File: src/rtl/output_drain_pkg.sv
// Shared defaults, FSM encodings and a width helper for the output drain block.
package output_drain_pkg;

    localparam int DEF_GROUP_SIZE      = 4;
    localparam int DEF_DATA_WIDTH      = 8;
    localparam int DEF_NUM_OUTPUTS     = 9;
    localparam int DEF_LOG_MAX_ADDRESS = 12;
    localparam int DEF_LOG_MAX_READS   = 12;

    localparam logic [1:0] S_IDLE  = 2'd0;
    localparam logic [1:0] S_ISSUE = 2'd1;
    localparam logic [1:0] S_DRAIN = 2'd2;
    localparam logic [1:0] S_DONE  = 2'd3;

    // Channel index width; never zero so a single memory still gets a 1-bit index.
    function automatic int chan_width(input int n);
        return (n > 1) ? $clog2(n) : 1;
    endfunction

endpackage

File: src/rtl/output_drain_if.sv
// Memory-side read bus and outgoing word stream of the output drain.
interface output_drain_if #(
    parameter int GROUP_SIZE      = output_drain_pkg::DEF_GROUP_SIZE,
    parameter int DATA_WIDTH      = output_drain_pkg::DEF_DATA_WIDTH,
    parameter int NUM_OUTPUTS     = output_drain_pkg::DEF_NUM_OUTPUTS,
    parameter int LOG_MAX_ADDRESS = output_drain_pkg::DEF_LOG_MAX_ADDRESS
);
    localparam int CH_W = output_drain_pkg::chan_width(NUM_OUTPUTS);

    logic [NUM_OUTPUTS-1:0]                       mem_read;
    logic [NUM_OUTPUTS*LOG_MAX_ADDRESS-1:0]       mem_addr;
    logic [NUM_OUTPUTS*GROUP_SIZE*DATA_WIDTH-1:0] mem_data;
    logic [NUM_OUTPUTS-1:0]                       mem_valid;
    logic [GROUP_SIZE*DATA_WIDTH-1:0]             out_data;
    logic [CH_W-1:0]                              out_channel;
    logic [LOG_MAX_ADDRESS-1:0]                   out_addr;
    logic                                         out_valid;
    logic                                         out_ready;

    modport master (
        output mem_read, mem_addr, out_data, out_channel, out_addr, out_valid,
        input  mem_data, mem_valid, out_ready
    );

    modport slave (
        input  mem_read, mem_addr, out_data, out_channel, out_addr, out_valid,
        output mem_data, mem_valid, out_ready
    );

endinterface

File: src/rtl/drain_fifo.sv
// Two-entry FIFO holding returned words until the stream consumer accepts them.
module drain_fifo #(
    parameter int WIDTH = 8
) (
    input  logic             clk,
    input  logic             rst,
    input  logic             i_push,
    input  logic [WIDTH-1:0] i_din,
    input  logic             i_pop,
    output logic [WIDTH-1:0] o_dout,
    output logic             o_full,
    output logic             o_empty
);
    logic [WIDTH-1:0] r_mem [2];
    logic             r_wptr;
    logic             r_rptr;
    logic [1:0]       r_count;
    logic             w_push;
    logic             w_pop;

    assign o_full  = (r_count == 2'd2);
    assign o_empty = (r_count == 2'd0);
    assign w_push  = i_push && !o_full;
    assign w_pop   = i_pop && !o_empty;

    always_ff @(posedge clk) begin
        if (!rst) begin
            r_wptr  <= 1'b0;
            r_rptr  <= 1'b0;
            r_count <= 2'd0;
        end else begin
            if (w_push) r_wptr <= ~r_wptr;
            if (w_pop)  r_rptr <= ~r_rptr;
            r_count <= r_count + {1'b0, w_push} - {1'b0, w_pop};
        end
    end

    always_ff @(posedge clk) begin
        if (w_push) r_mem[r_wptr] <= i_din;
    end

    // Present zeros while empty so the stream fields read as zero after reset.
    assign o_dout = o_empty ? '0 : r_mem[r_rptr];

endmodule

File: src/rtl/output_drain.sv
// Reads num_reads words from each output memory, address-major, and streams them out.
module output_drain
    import output_drain_pkg::*;
#(
    parameter int GROUP_SIZE      = DEF_GROUP_SIZE,
    parameter int DATA_WIDTH      = DEF_DATA_WIDTH,
    parameter int NUM_OUTPUTS     = DEF_NUM_OUTPUTS,
    parameter int LOG_MAX_ADDRESS = DEF_LOG_MAX_ADDRESS,
    parameter int LOG_MAX_READS   = DEF_LOG_MAX_READS
) (
    input  logic                       clk,
    input  logic                       rst,
    input  logic                       configure,
    input  logic [LOG_MAX_ADDRESS-1:0] start_address,
    input  logic [LOG_MAX_READS-1:0]   num_reads,
    output logic                       busy,
    output logic                       done,
    output_drain_if.master             drain_bus
);
    localparam int WORD_W = GROUP_SIZE * DATA_WIDTH;
    localparam int CH_W   = chan_width(NUM_OUTPUTS);
    localparam int CNT_W  = LOG_MAX_READS + CH_W;
    localparam int ENT_W  = WORD_W + CH_W + LOG_MAX_ADDRESS;

    logic [1:0]                 r_state;
    logic [LOG_MAX_ADDRESS-1:0] r_addr;
    logic [CH_W-1:0]            r_chan;
    logic [CNT_W-1:0]           r_left;
    logic                       r_inflight;
    logic [CH_W-1:0]            r_inflight_chan;
    logic [LOG_MAX_ADDRESS-1:0] r_inflight_addr;

    logic [WORD_W-1:0]          w_mem_words [NUM_OUTPUTS];
    logic [ENT_W-1:0]           w_push_entry;
    logic [ENT_W-1:0]           w_head;
    logic                       w_full;
    logic                       w_empty;
    logic                       w_pop;
    logic                       w_ret;
    logic                       w_issue;
    logic [1:0]                 w_occ;
    logic [1:0]                 w_level;

    generate
        for (genvar gi = 0; gi < NUM_OUTPUTS; gi++) begin : g_mem
            assign drain_bus.mem_read[gi] = w_issue && (r_chan == CH_W'(gi));
            assign drain_bus.mem_addr[gi*LOG_MAX_ADDRESS +: LOG_MAX_ADDRESS] = r_addr;
            assign w_mem_words[gi] = drain_bus.mem_data[gi*WORD_W +: WORD_W];
        end
    endgenerate

    assign w_pop   = !w_empty && drain_bus.out_ready;
    assign w_ret   = r_inflight && drain_bus.mem_valid[r_inflight_chan];
    assign w_occ   = w_full ? 2'd2 : (w_empty ? 2'd0 : 2'd1);
    // Occupancy at the end of this cycle; a new read may issue only if its word is sure to fit.
    assign w_level = w_occ + {1'b0, w_ret} - {1'b0, w_pop};
    assign w_issue = (r_state == S_ISSUE) && (!r_inflight || w_ret) && (w_level < 2'd2);

    assign w_push_entry = {w_mem_words[r_inflight_chan], r_inflight_chan, r_inflight_addr};

    drain_fifo #(
        .WIDTH (ENT_W)
    ) u_fifo (
        .clk     (clk),
        .rst     (rst),
        .i_push  (w_ret),
        .i_din   (w_push_entry),
        .i_pop   (w_pop),
        .o_dout  (w_head),
        .o_full  (w_full),
        .o_empty (w_empty)
    );

    assign {drain_bus.out_data, drain_bus.out_channel, drain_bus.out_addr} = w_head;
    assign drain_bus.out_valid = !w_empty;
    assign busy = (r_state == S_ISSUE) || (r_state == S_DRAIN);
    assign done = (r_state == S_DONE);

    always_ff @(posedge clk) begin
        if (!rst) begin
            r_state         <= S_IDLE;
            r_addr          <= '0;
            r_chan          <= '0;
            r_left          <= '0;
            r_inflight      <= 1'b0;
            r_inflight_chan <= '0;
            r_inflight_addr <= '0;
        end else begin
            r_inflight <= w_issue || (r_inflight && !w_ret);
            if (w_issue) begin
                r_inflight_chan <= r_chan;
                r_inflight_addr <= r_addr;
            end
            case (r_state)
                S_IDLE: begin
                    if (configure) begin
                        r_addr  <= start_address;
                        r_chan  <= '0;
                        r_left  <= CNT_W'(num_reads) * CNT_W'(NUM_OUTPUTS);
                        r_state <= (num_reads == '0) ? S_DONE : S_ISSUE;
                    end
                end
                S_ISSUE: begin
                    if (w_issue) begin
                        r_left <= r_left - CNT_W'(1);
                        if (r_chan == CH_W'(NUM_OUTPUTS - 1)) begin
                            r_chan <= '0;
                            r_addr <= r_addr + LOG_MAX_ADDRESS'(1);
                        end else begin
                            r_chan <= r_chan + CH_W'(1);
                        end
                        if (r_left == CNT_W'(1)) r_state <= S_DRAIN;
                    end
                end
                S_DRAIN: begin
                    if (!r_inflight && (w_level == 2'd0)) r_state <= S_DONE;
                end
                default: r_state <= S_IDLE;
            endcase
        end
    end

endmodule

File: src/flat_wrapper.sv
// flat-port wrapper written by rule: the top's interface ports become plain ports
module output_drain_flat import output_drain_pkg::*;
#(
    parameter int GROUP_SIZE      = DEF_GROUP_SIZE,
    parameter int DATA_WIDTH      = DEF_DATA_WIDTH,
    parameter int NUM_OUTPUTS     = DEF_NUM_OUTPUTS,
    parameter int LOG_MAX_ADDRESS = DEF_LOG_MAX_ADDRESS,
    parameter int LOG_MAX_READS   = DEF_LOG_MAX_READS
)
  (clk, rst, configure, start_address, num_reads, busy, done, drain_bus_mem_read, drain_bus_mem_addr, drain_bus_out_data, drain_bus_out_channel, drain_bus_out_addr, drain_bus_out_valid, drain_bus_mem_data, drain_bus_mem_valid, drain_bus_out_ready);
  output_drain_if #(.GROUP_SIZE(GROUP_SIZE), .DATA_WIDTH(DATA_WIDTH), .NUM_OUTPUTS(NUM_OUTPUTS), .LOG_MAX_ADDRESS(LOG_MAX_ADDRESS)) drain_bus_i ();
  input  logic clk;
  input  logic rst;
  input  logic configure;
  input  logic [LOG_MAX_ADDRESS-1:0] start_address;
  input  logic [LOG_MAX_READS-1:0] num_reads;
  output logic busy;
  output logic done;
  output wire logic [$bits(drain_bus_i.mem_read)-1:0] drain_bus_mem_read;
  output wire logic [$bits(drain_bus_i.mem_addr)-1:0] drain_bus_mem_addr;
  output wire logic [$bits(drain_bus_i.out_data)-1:0] drain_bus_out_data;
  output wire logic [$bits(drain_bus_i.out_channel)-1:0] drain_bus_out_channel;
  output wire logic [$bits(drain_bus_i.out_addr)-1:0] drain_bus_out_addr;
  output wire logic [$bits(drain_bus_i.out_valid)-1:0] drain_bus_out_valid;
  input wire logic [$bits(drain_bus_i.mem_data)-1:0] drain_bus_mem_data;
  input wire logic [$bits(drain_bus_i.mem_valid)-1:0] drain_bus_mem_valid;
  input wire logic [$bits(drain_bus_i.out_ready)-1:0] drain_bus_out_ready;
  assign drain_bus_mem_read = drain_bus_i.mem_read;
  assign drain_bus_mem_addr = drain_bus_i.mem_addr;
  assign drain_bus_out_data = drain_bus_i.out_data;
  assign drain_bus_out_channel = drain_bus_i.out_channel;
  assign drain_bus_out_addr = drain_bus_i.out_addr;
  assign drain_bus_out_valid = drain_bus_i.out_valid;
  assign drain_bus_i.mem_data = drain_bus_mem_data;
  assign drain_bus_i.mem_valid = drain_bus_mem_valid;
  assign drain_bus_i.out_ready = drain_bus_out_ready;
  output_drain #(.GROUP_SIZE(GROUP_SIZE), .DATA_WIDTH(DATA_WIDTH), .NUM_OUTPUTS(NUM_OUTPUTS), .LOG_MAX_ADDRESS(LOG_MAX_ADDRESS), .LOG_MAX_READS(LOG_MAX_READS)) u_core (.clk(clk), .rst(rst), .configure(configure), .start_address(start_address), .num_reads(num_reads), .busy(busy), .done(done), .drain_bus(drain_bus_i));
endmodule
File: config.mk
export PLATFORM = asap7
export DESIGN_NAME = output_drain_flat
export DESIGN_NICKNAME = d
export VERILOG_FILES = /design/src/rtl/output_drain_pkg.sv /design/src/rtl/output_drain_if.sv /design/src/rtl/drain_fifo.sv /design/src/rtl/output_drain.sv /design/src/flat_wrapper.sv
export SDC_FILE = /design/constraint.sdc
export NUM_CORES = 1
export LEC_CHECK = 0
export ABC_CLOCK_PERIOD_IN_PS = 1135
export BUFFER_PORTS_ARGS = -buffer_cell BUFx3_ASAP7_75t_R
export CORE_ASPECT_RATIO = 1.2
export CORE_MARGIN = 0.75
export CORE_UTILIZATION = 30
export CORNER = WC
export DETAILED_ROUTE_END_ITERATION = 10
export PLACE_DENSITY_LB_ADDON = 0.1
export SLEW_MARGIN = 20
export SYNTH_ARGS = -nofsm -noshare
export SYNTH_HDL_FRONTEND = slang
export SYNTH_HIERARCHICAL = 1
export SYNTH_MINIMUM_KEEP_SIZE = 0
export SYNTH_SLANG_ARGS = --single-unit
File: constraint.sdc
# times in ps, capacitances in fF
create_clock -name clk -period 1135 [get_ports clk]
set_input_delay 113.5 -clock clk [delete_from_list [all_inputs] [get_ports clk]]
set_output_delay 113.5 -clock clk [all_outputs]
set_load 1 [all_outputs]
; After elaboration in Yosys (flattened, before gate mapping)
; Memory sizes are Yosys's and may differ from the RTL's. A register that Yosys moved wholly into a read port is not among the register bits.
; Cells that the tools add are included.
[op_classes]
n_mux = 29
div_mod_pow = 0
bitwise = 3
shift = 0
n_eq_ne = 18
order_cmp = 3
addsub = 7
n_mul = 1
reduce_logical = 33
[ops]
columns = operator, count
row1 = 32-bit binary-select mux with 4-bit select, 1
row2 = 32-bit two-way mux, 2
row3 = 48-bit two-way mux, 1
row4 = 12-bit two-way mux, 3
row5 = 16-bit two-way mux, 2
row6 = 16-bit one-hot mux with 2 select lines, 1
row7 = 12-bit one-hot mux with 2 select lines, 1
row8 = 1-bit logical AND, 17
row9 = "16-bit by 1-bit equality test with 1-bit output, second input constant", 1
row10 = "4-bit by 3-bit equality test with 1-bit output, second input constant", 4
row11 = "12-bit by 4-bit multiplier with 16-bit output, second input constant", 1
row12 = "16-bit by 1-bit subtractor with 16-bit output, second input constant", 1
row13 = "12-bit by 1-bit adder with 12-bit output, second input constant", 1
row14 = 12-bit logical NOT, 1
row15 = 2-bit two-way mux, 6
row16 = 4-bit two-way mux, 3
row17 = "4-bit by 2-bit equality test with 1-bit output, second input constant", 2
row18 = 4-bit one-hot mux with 2 select lines, 1
row19 = 4-bit AND reduction, 2
row20 = "2-bit equality test, second input constant", 3
row21 = 2-bit logical NOT, 3
row22 = 1-bit two-way mux, 6
row23 = "2-bit != test, second input constant", 3
row24 = 2-bit one-hot mux with 3 select lines, 1
row25 = 18 further kinds, 27
[totals]
mem_count = 1
romBits = 0
ram_bits = 96
ff_bits = 55
out_inout_bits = 168
word_cells = 105
in_bits = 325
latch_bits = 0
[mem_list]
columns = name, words, word_bits, rd, rd_clocked_by_memory_dff, write_ports, line
row1 = u_core.u_fifo.r_mem, 2, 48, 1, 1, 1, drain_fifo.sv:14  ; logic [WIDTH-1:0] r_mem [2];

; Longest topological paths before layout
; Gate-level depths: netlist of the first run.
[depth]
ltp_word = 9
mapped_depth = 13
mapped_depth_nobuf = 12

; Cells and area by module
; The synthesis of the first run kept the hierarchy.
[by_module_without_submodules]
columns = mod, area_each_um2, n_inst, cells_each, seq_area_each_um2
row1 = output_drain, 115.780, 1, 1175, 14.872
row2 = drain_fifo, 69.911, 1, 550, 29.452

; Least setup slack after synthesis of the first run
; Ideal clock, no wire load.
[synth_timing]
path_kind = input-to-reg
from = in num_reads[4]
to = reg u_core.r_left[10]
path_buffers = 1
t_arrival_ps = 641.6
setup_slack_ps = 465.3
t_required_ps = 1106.9
path_stages = 13
setup_time_ps = 28.1
path_cell_list = BUFx3 > XOR2x2 > AND3x1 > FAx1 > INVx1 > OA21x2 > AO32x1 > AOI211x1 > OR4x1 > XNOR2x2 > OA21x2 > OAI22x1 > AND2x2
[synth_between]
elab_chain_cells = 3
[synth_rtl]
columns = element, line
row1 = from (decl), flat_wrapper.sv:16  ; input logic [LOG_MAX_READS-1:0] num_reads;
row2 = 12-bit by 4-bit multiplier with 16-bit output, output_drain.sv:99  ; r_left <= CNT_W'(num_reads) * CNT_W'(NUM_OUTPUTS);
row3 = 16-bit two-way mux, output_drain.sv:96  ; if (configure) begin
row4 = 16-bit one-hot mux with 2 select lines, output_drain.sv:94  ; case (r_state)
row5 = to (signal assigned), output_drain.sv:99
row6 = to (signal assigned), output_drain.sv:105  ; r_left <= r_left - CNT_W'(1);
row7 = to (decl), output_drain.sv:28  ; logic [CNT_W-1:0] r_left;
; No other way between the ends. The select of a mux whose other input is x is not followed.
; A chain may end at the register's enable or synchronous reset.

; Worst setup path in the final report of the first run
[layout_timing]
from = reg u_core.r_inflight_chan[0]
to = out drain_bus_mem_read[5]
[layout_between]
elab_chain_cells = 8
word_cells_on_any_way = 10
classes_between = add/sub (2) / order compare (1) / mux (2) / reduce/logical (5)
[layout_rtl]
columns = element, line
row1 = from (decl), output_drain.sv:30  ; logic [CH_W-1:0] r_inflight_chan;
row2 = from (signal assigned), output_drain.sv:91  ; r_inflight_chan <= r_chan;
row3 = 1-bit binary-select mux with 4-bit select *, output_drain.sv:53  ; assign w_ret = r_inflight && drain_bus.mem_valid[r_inflight_chan];
row4 = 1-bit two-way mux (implied by the code) *, output_drain.sv:53
row5 = 1-bit logical AND *, output_drain.sv:53
row6 = 2-bit by 1-bit adder with 2-bit output, output_drain.sv:56  ; assign w_level = w_occ + {1'b0, w_ret} - {1'b0, w_pop};
row7 = 2-bit by 1-bit subtractor with 2-bit output, output_drain.sv:56
row8 = 2-bit < comparator, output_drain.sv:57  ; assign w_issue = (r_state == S_ISSUE) && (!r_inflight || w_ret) && (w_level < 2'd2);
row9 = 1-bit logical AND *, output_drain.sv:57
row10 = 1-bit logical AND *, output_drain.sv:46  ; assign drain_bus.mem_read[gi] = w_issue && (r_chan == CH_W'(gi));
row11 = to (decl), flat_wrapper.sv:19  ; output wire logic [$bits(drain_bus_i.mem_read)-1:0] drain_bus_mem_read;
; Every way passes the cells marked *; elsewhere a longest branch is shown, timed or not. The select of a mux whose other input is x is not followed.

==> results of run 1 <==
[layout by cell type (no fill, tap or decap), types with 4 or more instances in the layout]
master      n
BUFx3     493
INVx1     235
NAND2x1   222
OA211x2   209
DFFHQNx1  147
NOR2x1    107
AO21x1     80
OAI21x1    68
AO21x2     61
OA21x2     46
AO32x1     37
AND2x2     31
AND3x1     26
BUFx16f    18
XOR2x2     15
AOI21x1    13
XNOR2x2    11
BUFx2      11
AND4x1     10
OR3x1       9
OR2x2       9
OAI22x1     8
OR4x1       7
BUFx6f      7
AO221x1     6
AOI211x1    6
INVx6       4
BUFx24      4
AND4x2      4
[per-layer routing]
metal,wire length [microns],global-route usage (%),vias to the layer above
M1,-,-,5997
M2,2190,20.2,7988
M3,2630,18.7,914
M4,562,4.70,275
M5,361,3.82,8
M6,0,0,0
M7,0,0,-
[cell type report]
type	instances	area (sq um)	share of cell area (%)
tap	200	5.83	2.64
multi-input combinational	1008	104	47.3
clock buffer	23	7.38	3.34
timing repair buffer	520	46.8	21.2
clock inverter	9	1.44	0.654
inverter	238	10.5	4.74
sequential	152	44.4	20.1
[critical path, delay by kind of cell, from the launching register on]
family / cells / cell delay [ps]
compound gates: 3 / 230
simple gates: 4 / 185
buf+inv: 2 / 135
flops: 1 / 148
[through the flow]
| stage | cells | hold slack [ps] | power [mW] |
|---|---|---|---|
| after floorplan | 1725 | 94.2 | 0.560 |
| after global placement | 2107 | 98.5 | 0.603 |
| after detailed placement | 2112 | 98.6 | 0.605 |
| after CTS | 2144 | 49.1 | 0.782 |
| after global routing | 2150 | 46.8 | 0.810 |
| final | 2150 | 54.0 | 0.780 |
[flip-flops by register name (all words and copies together), names as in the netlist, named ones only]
name                    count
u_core/r_inflight_addr     12
u_core/r_left              16
u_core/u_fifo/r_wptr        1
u_core/u_fifo/r_rptr        1
u_core/r_addr              12
u_core/r_inflight_chan      4
u_core/r_chan               4
u_core/r_state              2
u_core/u_fifo/r_count       2
u_core/r_inflight           1
u_core/u_fifo/r_mem        96
[power by group]
group          switching (mW)  total, mW  internal (mW)
Clock                  0.0613      0.177          0.115
Combinational           0.161      0.360          0.196
Sequential             0.0409      0.244          0.202
Total                   0.264      0.780          0.514
[logic make-up (layout without fill, tap and decap cells)]
family	Yosys count	count (layout)	share of synthesized area, %
compound gates	542	542	32.6
flops	152	152	23.9
fa+ha+maj	4	4	0.322
buf+inv	565	790	19.9
xor+xnor	28	28	2.43
simple gates	434	434	20.9
[final timing paths]
kind                                to  slack (ps)  cells after the start
max              drain_bus_mem_read[5]         197                      9
min                  u_core/r_left[13]          54                      3
max reg2reg          u_core/r_state[0]         266                      9
min reg2reg  u_core/u_fifo/r_mem[1][2]          94                      2
==> summary.md, run 1 <==
| Metric | Value |
|---|---|
| Final wirelength | `5740 microns` |
| Area after DPL | `roughly 210 sq um` |
| DR vias | `15200` |
| GRT Total Usage | `under 10%` |
| Fmax | `1070 MHz` |
| TritonCTS clock tree | `built` |
| Die X | `24.2 microns` |
| Area Growth Syn to Fin | `18.9%` |
| Average cell area after synthesis | `around 0.11 sq um` |
| Die H | `28.8 microns` |
| Dominant cell by count in the synthesized netlist | `BUFx2` |
| PwrDens | `3530 nW/um^2` |
| Max stage delay on crit path | `about 150 ps` |
| Core Footprint | `612 sq um` |
| Crit Path Max Fanout | `30` |
| Via density | `about 7.1` |
| Post-Place Setup Slack | `280 ps` |
| Die area | `696 sq um` |
| Hold_buf cts | `0` |
| Slew Viols, Final | `0` |
| Final worst slack | `around 200 ps` |
| CP max-delay cell | `DFFHQNx2` |
| Largest net degree at the start of global routing | `91` |
| Post-CTS Repair Setup Buffers | `0` |
| Layout Utilization | `36.0%` |
| Leakage power | `3000 nW` |
| Critical Path Source | `u_core/r_inflight_chan[0]` |
| Initial Util | `a little under a third` |
| Inserted Clock Buffers | `17` |
| Max rail drop VDD | `~1.1 mV` |
| Final Hold Fails | `0` |
| Part of the cycle the worst path needs | `between 80% and 90%` |
| Filler cell count | `3087` |
| Post-synth top area share | `23.9%` |
| Commonest register cell after synthesis | `DFFHQNx1` |
| RR Startpoint | `u_core/r_inflight_chan[0]` |
| Status | `finished clean` |
| Sequential element share of the synthesized area | `23.9%` |
| Row cnt | `100` |
| Clock buffer depth | `2` |
| Clock sink count | `152` |
| Crit path kind | `register to output port` |
| CP Cell Sequence | `INVx2 -> OA211x2 -> OR3x1 -> AO21x1 -> OAI22x1 -> NAND2x1 -> NOR2x1 -> AND3x1 -> BUFx3` |
| Synth async-reset ratio | `0%` |
| Crit end category | `output port` |
| Req. time, crit path | `between 1000 and 1500 ps` |
| Hold Path Class | `primary input to register` |
| Leading post-synthesis cells by cell area | `DFFHQNx1, OA211x2, BUFx2, NAND2x1, INVx1` |
| CP Launch Type | `register` |
| Port Buffers | `492` |
| FF+latch count, synth | `152` |
| Post_cts resized | `0` |
| Min-delay src | `num_reads[10]` |
| Mapped Cells | `1725` |
| # diodes | `0` |
| DRT antenna net count | `0` |
| Clk root buf | `BUFx8` |
| Layout cell share with drive strength beyond 1 | `about half` |
| Total negative slack | `0 ps` |
| Slew of the pin with the lowest slew margin | `228 ps` |
| Synth cell count leaders | `BUFx2, INVx1, NAND2x1` |
| Unrepaired setup endpoints after global routing | `no` |
| Max-cap viol count | `0` |
| Worst Path Arrival | `between 800 and 900 ps` |
| Synthesized Nets | `2051` |
| GRT overflow | `0` |
| H-tree Lvls | `4` |
| DR iter-0 viols | `366` |
| Clock Latency Late Sink | `114 ps` |
| Post-route cell area | `221 sq um` |
| Worst-path clk slew | `21 ps` |
| Yosys warning count | `34` |
| Netlist Area Pre-Place | `186 sq um` |
| Slew HR | `28.6%` |
| DRC Markers | `0` |
| Number of global-route vias before repair | `14000` |
| Yosys top cell by area | `DFFHQNx1` |
| Final setup fails | `0` |
| TritonRoute pass-1 iters | `4` |
| Global-route wire length before repair | `between 8000 and 9000 microns` |
| Drt wl/cell | `2.67 microns` |
| Hpwl dp | `4480 microns` |
| GP Congestion | `0.593` |
| Clk_skew | `10.7 ps` |
| Number of nets in the layout | `between 2000 and 2500` |
| Minimum clock period | `938 ps` |
| Yosys cell types | `44` |
| I/O Pins | `493` |
Power figures use the tool's default switching activity.
==> run 2, diff against run 1 <==
--- a/config.mk
+++ b/config.mk
@@ -5,7 +5,7 @@
 export SDC_FILE = /design/constraint.sdc
 export NUM_CORES = 1
 export LEC_CHECK = 0
-export ABC_CLOCK_PERIOD_IN_PS = 1135
+export ABC_CLOCK_PERIOD_IN_PS = 940
 export BUFFER_PORTS_ARGS = -buffer_cell BUFx3_ASAP7_75t_R
 export CORE_ASPECT_RATIO = 1.2
 export CORE_MARGIN = 0.75
==> constraint.sdc (replaced) <==
# times in ps, capacitances in fF
create_clock -name clk -period 940 [get_ports clk]
set_input_delay 94 -clock clk [delete_from_list [all_inputs] [get_ports clk]]
set_output_delay 94 -clock clk [all_outputs]
set_load 1 [all_outputs]
==> run 2 against run 1 <==
Compared with the run above: sequential power rose by 18%; register-to-register slack worse by 89 ps; cell count is essentially flat; flip-flop and latch count unchanged; via count grew 0.31%; non-clock buffer count fell by 2; worst hold slack got worse by 18 ps.
==> summary.md, run 2 (synthesized netlist as in run 1, its figures left out) <==
| Metric | Value |
|---|---|
| Hold Path Class | `primary input to register (unchanged)` |
| Total negative slack | `0 ps (unchanged)` |
| Req. time, crit path | `846 ps (was 1022 ps)` |
| Fmax | `1210 MHz` |
| Largest net degree at the start of global routing | `107 (was 91)` |
| M4 wire length | `616 microns (was 562 microns)` |
| Hold_buf cts | `0 (unchanged)` |
| PwrDens | `4200 nW/um^2 (was 3530 nW/um^2)` |
| DRC Markers | `0 (unchanged)` |
| Crit Path Max Fanout | `38 (was 30)` |
| Leakage power | `2960 nW (was 3000 nW)` |
| Status | `finished clean (unchanged)` |
| Top flop regs | `u_core/u_fifo/r_mem x96, u_core/r_left x16 (unchanged)` |
| Critical Path Source | `u_core/r_inflight_chan[1] (was u_core/r_inflight_chan[0])` |
| Slew Viols, Final | `0 (unchanged)` |
| Part of the cycle the worst path needs | `88.1%` |
| Layout Utilization | `35.8% (was 36.0%)` |
| Min-delay src | `num_reads[10] (unchanged)` |
| Crit path kind | `register to output port (unchanged)` |
| Final Hold Fails | `0 (unchanged)` |
| Number of nets in the layout | `2261 (was 2263)` |
| CP Launch Type | `register (unchanged)` |
| Die area | `696 sq um (unchanged)` |
| P_sw | `312 uW (was 264 uW)` |
| Seq pwr share | `31.5% (was 31.2%)` |
| M2 WL | `2170 microns (was 2190 microns)` |
| GRT Total Usage | `9.73% (was 9.67%)` |
| Minimum clock period | `828 ps` |
| Hpwl dp | `4390 microns (was 4480 microns)` |
| Initial Util | `30.3% (unchanged)` |
| Row cnt | `100 (unchanged)` |
| Clock buffer depth | `2 (unchanged)` |
| Internal power | `604 uW (was 514 uW)` |
| H-tree Lvls | `4 (unchanged)` |
| Number of flip-flops in the largest register | `96 (unchanged)` |
| M3 wire length | `2640 microns (was 2630 microns)` |
| I/O Pins | `493 (unchanged)` |
| Final wirelength | `5770 microns (was 5740 microns)` |
| Die H | `28.8 microns (unchanged)` |
| GRT overflow | `0 (unchanged)` |
| Max-cap viol count | `0 (unchanged)` |
| Clock Latency Late Sink | `114 ps (about the same)` |
| Final setup fails | `0 (unchanged)` |
| Slew of the pin with the lowest slew margin | `246 ps (was 228 ps)` |
| Post_cts resized | `0 (unchanged)` |
| TritonCTS clock tree | `built (unchanged)` |
| GP Congestion | `0.599 (was 0.593)` |
| Unrepaired setup endpoints after global routing | `no (unchanged)` |
| Core Footprint | `612 sq um (unchanged)` |
| DR iter-0 viols | `305 (was 366)` |
| TritonRoute pass-1 iters | `4 (unchanged)` |
| Fraction of power spent switching nets | `34.0% (was 33.8%)` |
| Layout cell share with drive strength beyond 1 | `48.9% (about the same)` |
| Port Buffers | `492 (unchanged)` |
| Die X | `24.2 microns (unchanged)` |
| # diodes | `0 (unchanged)` |
| Clk network pwr share | `21.0% (was 22.6%)` |
| Clk_skew | `9.92 ps (was 10.7 ps)` |
| Inserted Clock Buffers | `17 (unchanged)` |
| DR vias | `15200 (about the same)` |
| Post-CTS Repair Setup Buffers | `0 (unchanged)` |
| Clock sink count | `152 (unchanged)` |
| Most frequent cells in the layout | `BUFx3, INVx1, NAND2x1 (unchanged)` |
| Drt wl/cell | `2.69 microns (was 2.67 microns)` |
| Worst-path clk slew | `20 ps (was 21 ps)` |
| Worst Path Arrival | `734 ps (was 825 ps)` |
| Design Power | `920 uW (was 780 uW)` |
| Area Growth Syn to Fin | `18.0% (was 18.9%)` |
| Slew HR | `23.0% (was 28.6%)` |
| Clk root buf | `BUFx8 (unchanged)` |
| Commonest non-fill, non-tap cell in the layout | `BUFx3 (unchanged)` |
| RR Startpoint | `u_core/r_inflight_chan[1] (was u_core/r_inflight_chan[0])` |
| Reg with most FFs | `u_core/u_fifo/r_mem (unchanged)` |
| Comb power frac | `47.6% (was 46.2%)` |
| Via density | `7.09 (was 7.06)` |
| Crit end category | `output port (unchanged)` |
| DRT antenna net count | `0 (unchanged)` |
| Number of global-route vias before repair | `14000 (about the same)` |
| Global-route wire length before repair | `8350 microns (was 8290 microns)` |
| Max rail drop VDD | `1.59 mV (was 1.14 mV)` |
==> run 2: cell types whose count changed in the layout (fill, tap and decap cells not counted) <==
cell and change:
BUFx12 -1, BUFx3 +4, CKINVDCx6p67 -1, BUFx10 -1
CKINVDCx5p33 -1, BUFx5 +3, BUFx12f +3, BUFx24 -2
BUFx4f -1, BUFx6f -6, INVx6 -4, INVx3 +5
==> run 2: through the flow <==
stage                     cells  setup slack [ps]  hold slack [ps]  instance area, sq um
final                      2148               112             35.9                   219
after global routing       2148              80.2             30.1                   219
after CTS                  2142              81.3             30.0                   217
after detailed placement   2110               157             99.2                   210
after global placement     2110               167             97.8                   210
after floorplan            1725               290             94.2                   186
==> run 2: path summary, 6_finish.rpt <==
check | to | slack [ps] | cells after the start
setup reg to reg | u_core/u_fifo/r_mem[1][44] | 177 | 9
hold / removal | u_core/r_left[13] | 36 | 3
setup / recovery | drain_bus_mem_read[5] | 112 | 9
hold reg to reg | u_core/u_fifo/r_mem[1][6] | 96 | 2
==> run 2: critical path, stage by stage, from the launching register on <==
cell,delay [ps]
DFFHQNx3,168
NAND2x1,28
OA211x2,60
OR3x1,47
AO21x1,51
OAI22x1,84
NAND2x1,54
NOR2x1,38
AND3x1,44
BUFx3,28
==> run 2: final cells by class <==
type,instances,area (sq um)
clock buffer,24,6.81
clock inverter,8,0.671
fill,3118,393
inverter,238,10.5
multi-input combinational,1008,104
sequential,152,44.4
tap,200,5.83
timing repair buffer,518,46.6
==> run 2: power by group through the flow <==
stage          clock network [mW]  logic, mW  registers (mW)
2_1_floorplan                   0      0.392           0.283
3_3_place_gp                    0      0.432           0.295
3_5_place_dp                    0      0.434           0.294
4_1_cts                     0.196      0.436           0.290
5_1_grt                     0.201      0.462           0.293
6_report                    0.193      0.438           0.289
==> run 2: per-layer routing <==
| layer | vias to the layer above | global-route usage (%) | part of all wire (%) |
|---|---|---|---|
| M6 | 0 | 0 | 0 |
| M7 | - | 0 | 0 |
| M2 | 8014 | 20.3 | 38 |
| M4 | 269 | 5.10 | 11 |
| M5 | 4 | 3.77 | 6.1 |
| M3 | 949 | 18.6 | 46 |
| M1 | 5993 | - | - |
==> run 3, diff against run 2 <==
--- a/config.mk
+++ b/config.mk
@@ -11,8 +11,10 @@
 export CORE_MARGIN = 0.75
 export CORE_UTILIZATION = 30
 export CORNER = WC
+export CTS_BUF_LIST = BUFx8_ASAP7_75t_R BUFx16f_ASAP7_75t_R
 export DETAILED_ROUTE_END_ITERATION = 10
-export PLACE_DENSITY_LB_ADDON = 0.1
+export PLACE_DENSITY = 0.58
+export SKIP_CTS_REPAIR_TIMING = 1
 export SLEW_MARGIN = 20
 export SYNTH_ARGS = -nofsm -noshare
 export SYNTH_HDL_FRONTEND = slang
==> run 3 against run 2 <==
Compared with the run above: non-clock buffer count rose by 4; routed wire length is 6.6% lower; worst hold slack improved by 0.27 ps; clock power decreased by 6%; sequential share of layout area is essentially flat; combinational power about the same; power down 1.2%; via count rose by 0.91%; largest power group unchanged; cell area barely moved; count of clock-buffer cells in the layout is 3 lower; register-to-register slack improved by 22 ps; critical path depth unchanged.
==> summary.md, run 3 (synthesized netlist as in run 1, its figures left out) <==
| Metric | Value |
|---|---|
| Status | `finished clean (unchanged)` |
| DR vias | `15400 (was 15200)` |
| Part of the cycle the worst path needs | `89.4% (was 88.1%)` |
| Max-cap viol count | `0 (unchanged)` |
| Crit end category | `output port (unchanged)` |
| Clock Latency Late Sink | `114 ps (about the same)` |
| Number of global-route vias before repair | `14100 (was 14000)` |
| Slew Viols, Final | `0 (unchanged)` |
| I/O Pins | `493 (unchanged)` |
| Port Buffers | `492 (unchanged)` |
| Internal power | `597 uW (was 604 uW)` |
| Hold Path Class | `primary input to register (unchanged)` |
| GRT overflow | `0 (unchanged)` |
| GP Congestion | `0.593 (was 0.599)` |
| H-tree Lvls | `4 (unchanged)` |
| Post-Place Setup Slack | `191 ps (was 157 ps)` |
| Crit path kind | `register to output port (unchanged)` |
| Via density | `7.14 (was 7.09)` |
| DR iter-0 viols | `420 (was 305)` |
| Layout Utilization | `35.7% (was 35.8%)` |
| Inserted Clock Buffers | `17 (unchanged)` |
| Worst-path clk slew | `19 ps (was 20 ps)` |
| Number of nets in the layout | `2265 (was 2261)` |
| Hpwl dp | `4190 microns (was 4390 microns)` |
| # diodes | `0 (unchanged)` |
| Area Growth Syn to Fin | `17.9% (was 18.0%)` |
| Unrepaired setup endpoints after global routing | `no (unchanged)` |
| Slew of the pin with the lowest slew margin | `270 ps (was 246 ps)` |
| Total negative slack | `0 ps (unchanged)` |
| Minimum clock period | `841 ps (was 828 ps)` |
| Req. time, crit path | `846 ps (about the same)` |
| Largest net degree at the start of global routing | `97 (was 107)` |
| Row cnt | `100 (unchanged)` |
| Clk network pwr share | `20.0% (was 21.0%)` |
| Comb power frac | `48.4% (was 47.6%)` |
| Clock buffer depth | `2 (unchanged)` |
| Max rail drop VDD | `1.38 mV (was 1.59 mV)` |
| Filler cell count | `3044 (was 3118)` |
| Final worst slack | `99.4 ps (was 112 ps)` |
| Worst Path Arrival | `747 ps (was 734 ps)` |
| Number of flip-flops in the largest register | `96 (unchanged)` |
| R2R depth | `8 (was 9)` |
| Drt wl/cell | `2.51 microns (was 2.69 microns)` |
| Placed instance count | `2116 (was 2110)` |
| Global-route wire length before repair | `7880 microns (was 8350 microns)` |
| PwrDens | `4150 nW/um^2 (was 4200 nW/um^2)` |
| DRC Markers | `0 (unchanged)` |
| CP Launch Type | `register (unchanged)` |
| Initial Util | `30.3% (unchanged)` |
| Reg with most FFs | `u_core/u_fifo/r_mem (unchanged)` |
| Reg area | `44.4 sq um (unchanged)` |
| Clk_skew | `9.31 ps (was 9.92 ps)` |
| Die H | `28.8 microns (unchanged)` |
| Crit Path Max Fanout | `17 (was 38)` |
| Leakage power | `2960 nW (about the same)` |
| Final wirelength | `5390 microns (was 5770 microns)` |
| Fraction of power spent switching nets | `34.0% (about the same)` |
| Die area | `696 sq um (unchanged)` |
| Commonest non-fill, non-tap cell in the layout | `BUFx3 (unchanged)` |
| Die X | `24.2 microns (unchanged)` |
| Most frequent cells in the layout | `BUFx3, INVx1, NAND2x1 (unchanged)` |
| Final setup fails | `0 (unchanged)` |
| Final Hold Fails | `0 (unchanged)` |
| Fmax | `1190 MHz (was 1210 MHz)` |
| Multi-input logic area | `104 sq um (unchanged)` |
| Seq pwr share | `31.6% (was 31.5%)` |
| Layout cell share with drive strength beyond 1 | `48.9% (about the same)` |
| GRT Total Usage | `9.02% (was 9.73%)` |
| TritonRoute pass-1 iters | `4 (unchanged)` |
| P_sw | `309 uW (was 312 uW)` |
| Minimum hold slack | `36.2 ps (was 35.9 ps)` |
| Min-Delay Path Depth | `3 (unchanged)` |
| DRT antenna net count | `0 (unchanged)` |
| Clk root buf | `BUFx8 (unchanged)` |
| Clock sink count | `152 (unchanged)` |
| Slew HR | `15.8% (was 23.0%)` |
| Top flop regs | `u_core/u_fifo/r_mem x96, u_core/r_left x16 (unchanged)` |
| TritonCTS clock tree | `built (unchanged)` |
| Final non-filler cell total | `2152 (was 2148)` |
| Core Footprint | `612 sq um (unchanged)` |
[run 3: metal layers]
| metal | vias up | GRT usage [%] | wire length, microns |
|---|---|---|---|
| M7 | - | 0 | 0 |
| M6 | 0 | 0 | 0 |
| M5 | 2 | 4.23 | 417 |
| M4 | 344 | 3.41 | 496 |
| M3 | 1029 | 17.0 | 2430 |
| M2 | 7990 | 19.7 | 2050 |
| M1 | 6002 | - | - |
[run 3: worst paths after layout]
check	startpoint	endpoint	slack, ps
hold / removal	start_address[0]	u_core/r_addr[0]	36
hold reg to reg	u_core/r_inflight_addr[5]	u_core/u_fifo/r_mem[1][5]	95
setup reg to reg	u_core/r_inflight_chan[2]	u_core/u_fifo/r_mem[1][42]	199
setup / recovery	u_core/r_inflight_chan[2]	drain_bus_mem_read[5]	99
[run 3: metrics by stage]
stage / cell area (sq um) / power (mW)
after floorplan: 186 / 0.675
after global placement: 210 / 0.721
after detailed placement: 211 / 0.726
after CTS: 218 / 0.908
after global routing: 219 / 0.942
final: 219 / 0.909
[run 3: power groups by stage]
stage	Sequential, mW	Clock (mW)	Combinational [mW]
final	0.287	0.182	0.440
after CTS	0.287	0.185	0.437
after global routing	0.290	0.190	0.462
after global placement	0.291	0	0.430
after detailed placement	0.291	0	0.435
after floorplan	0.283	0	0.392
[run 3: critical path, cell delays in order, from the launching register on]
cell	delay (ps)
DFFHQNx3	160
INVx3	84
OR3x1	64
AO21x1	50
OAI22x1	62
BUFx2	70
NAND2x1	35
NOR2x1	30
AND3x1	43
BUFx3	28
[run 3: layout make-up]
class	instances	share of cell area, %
multi-input combinational	1008	47.7
clock buffer	21	2.88
sequential	152	20.3
timing repair buffer	522	21.4
tap	200	2.66
inverter	238	4.78
clock inverter	11	0.360
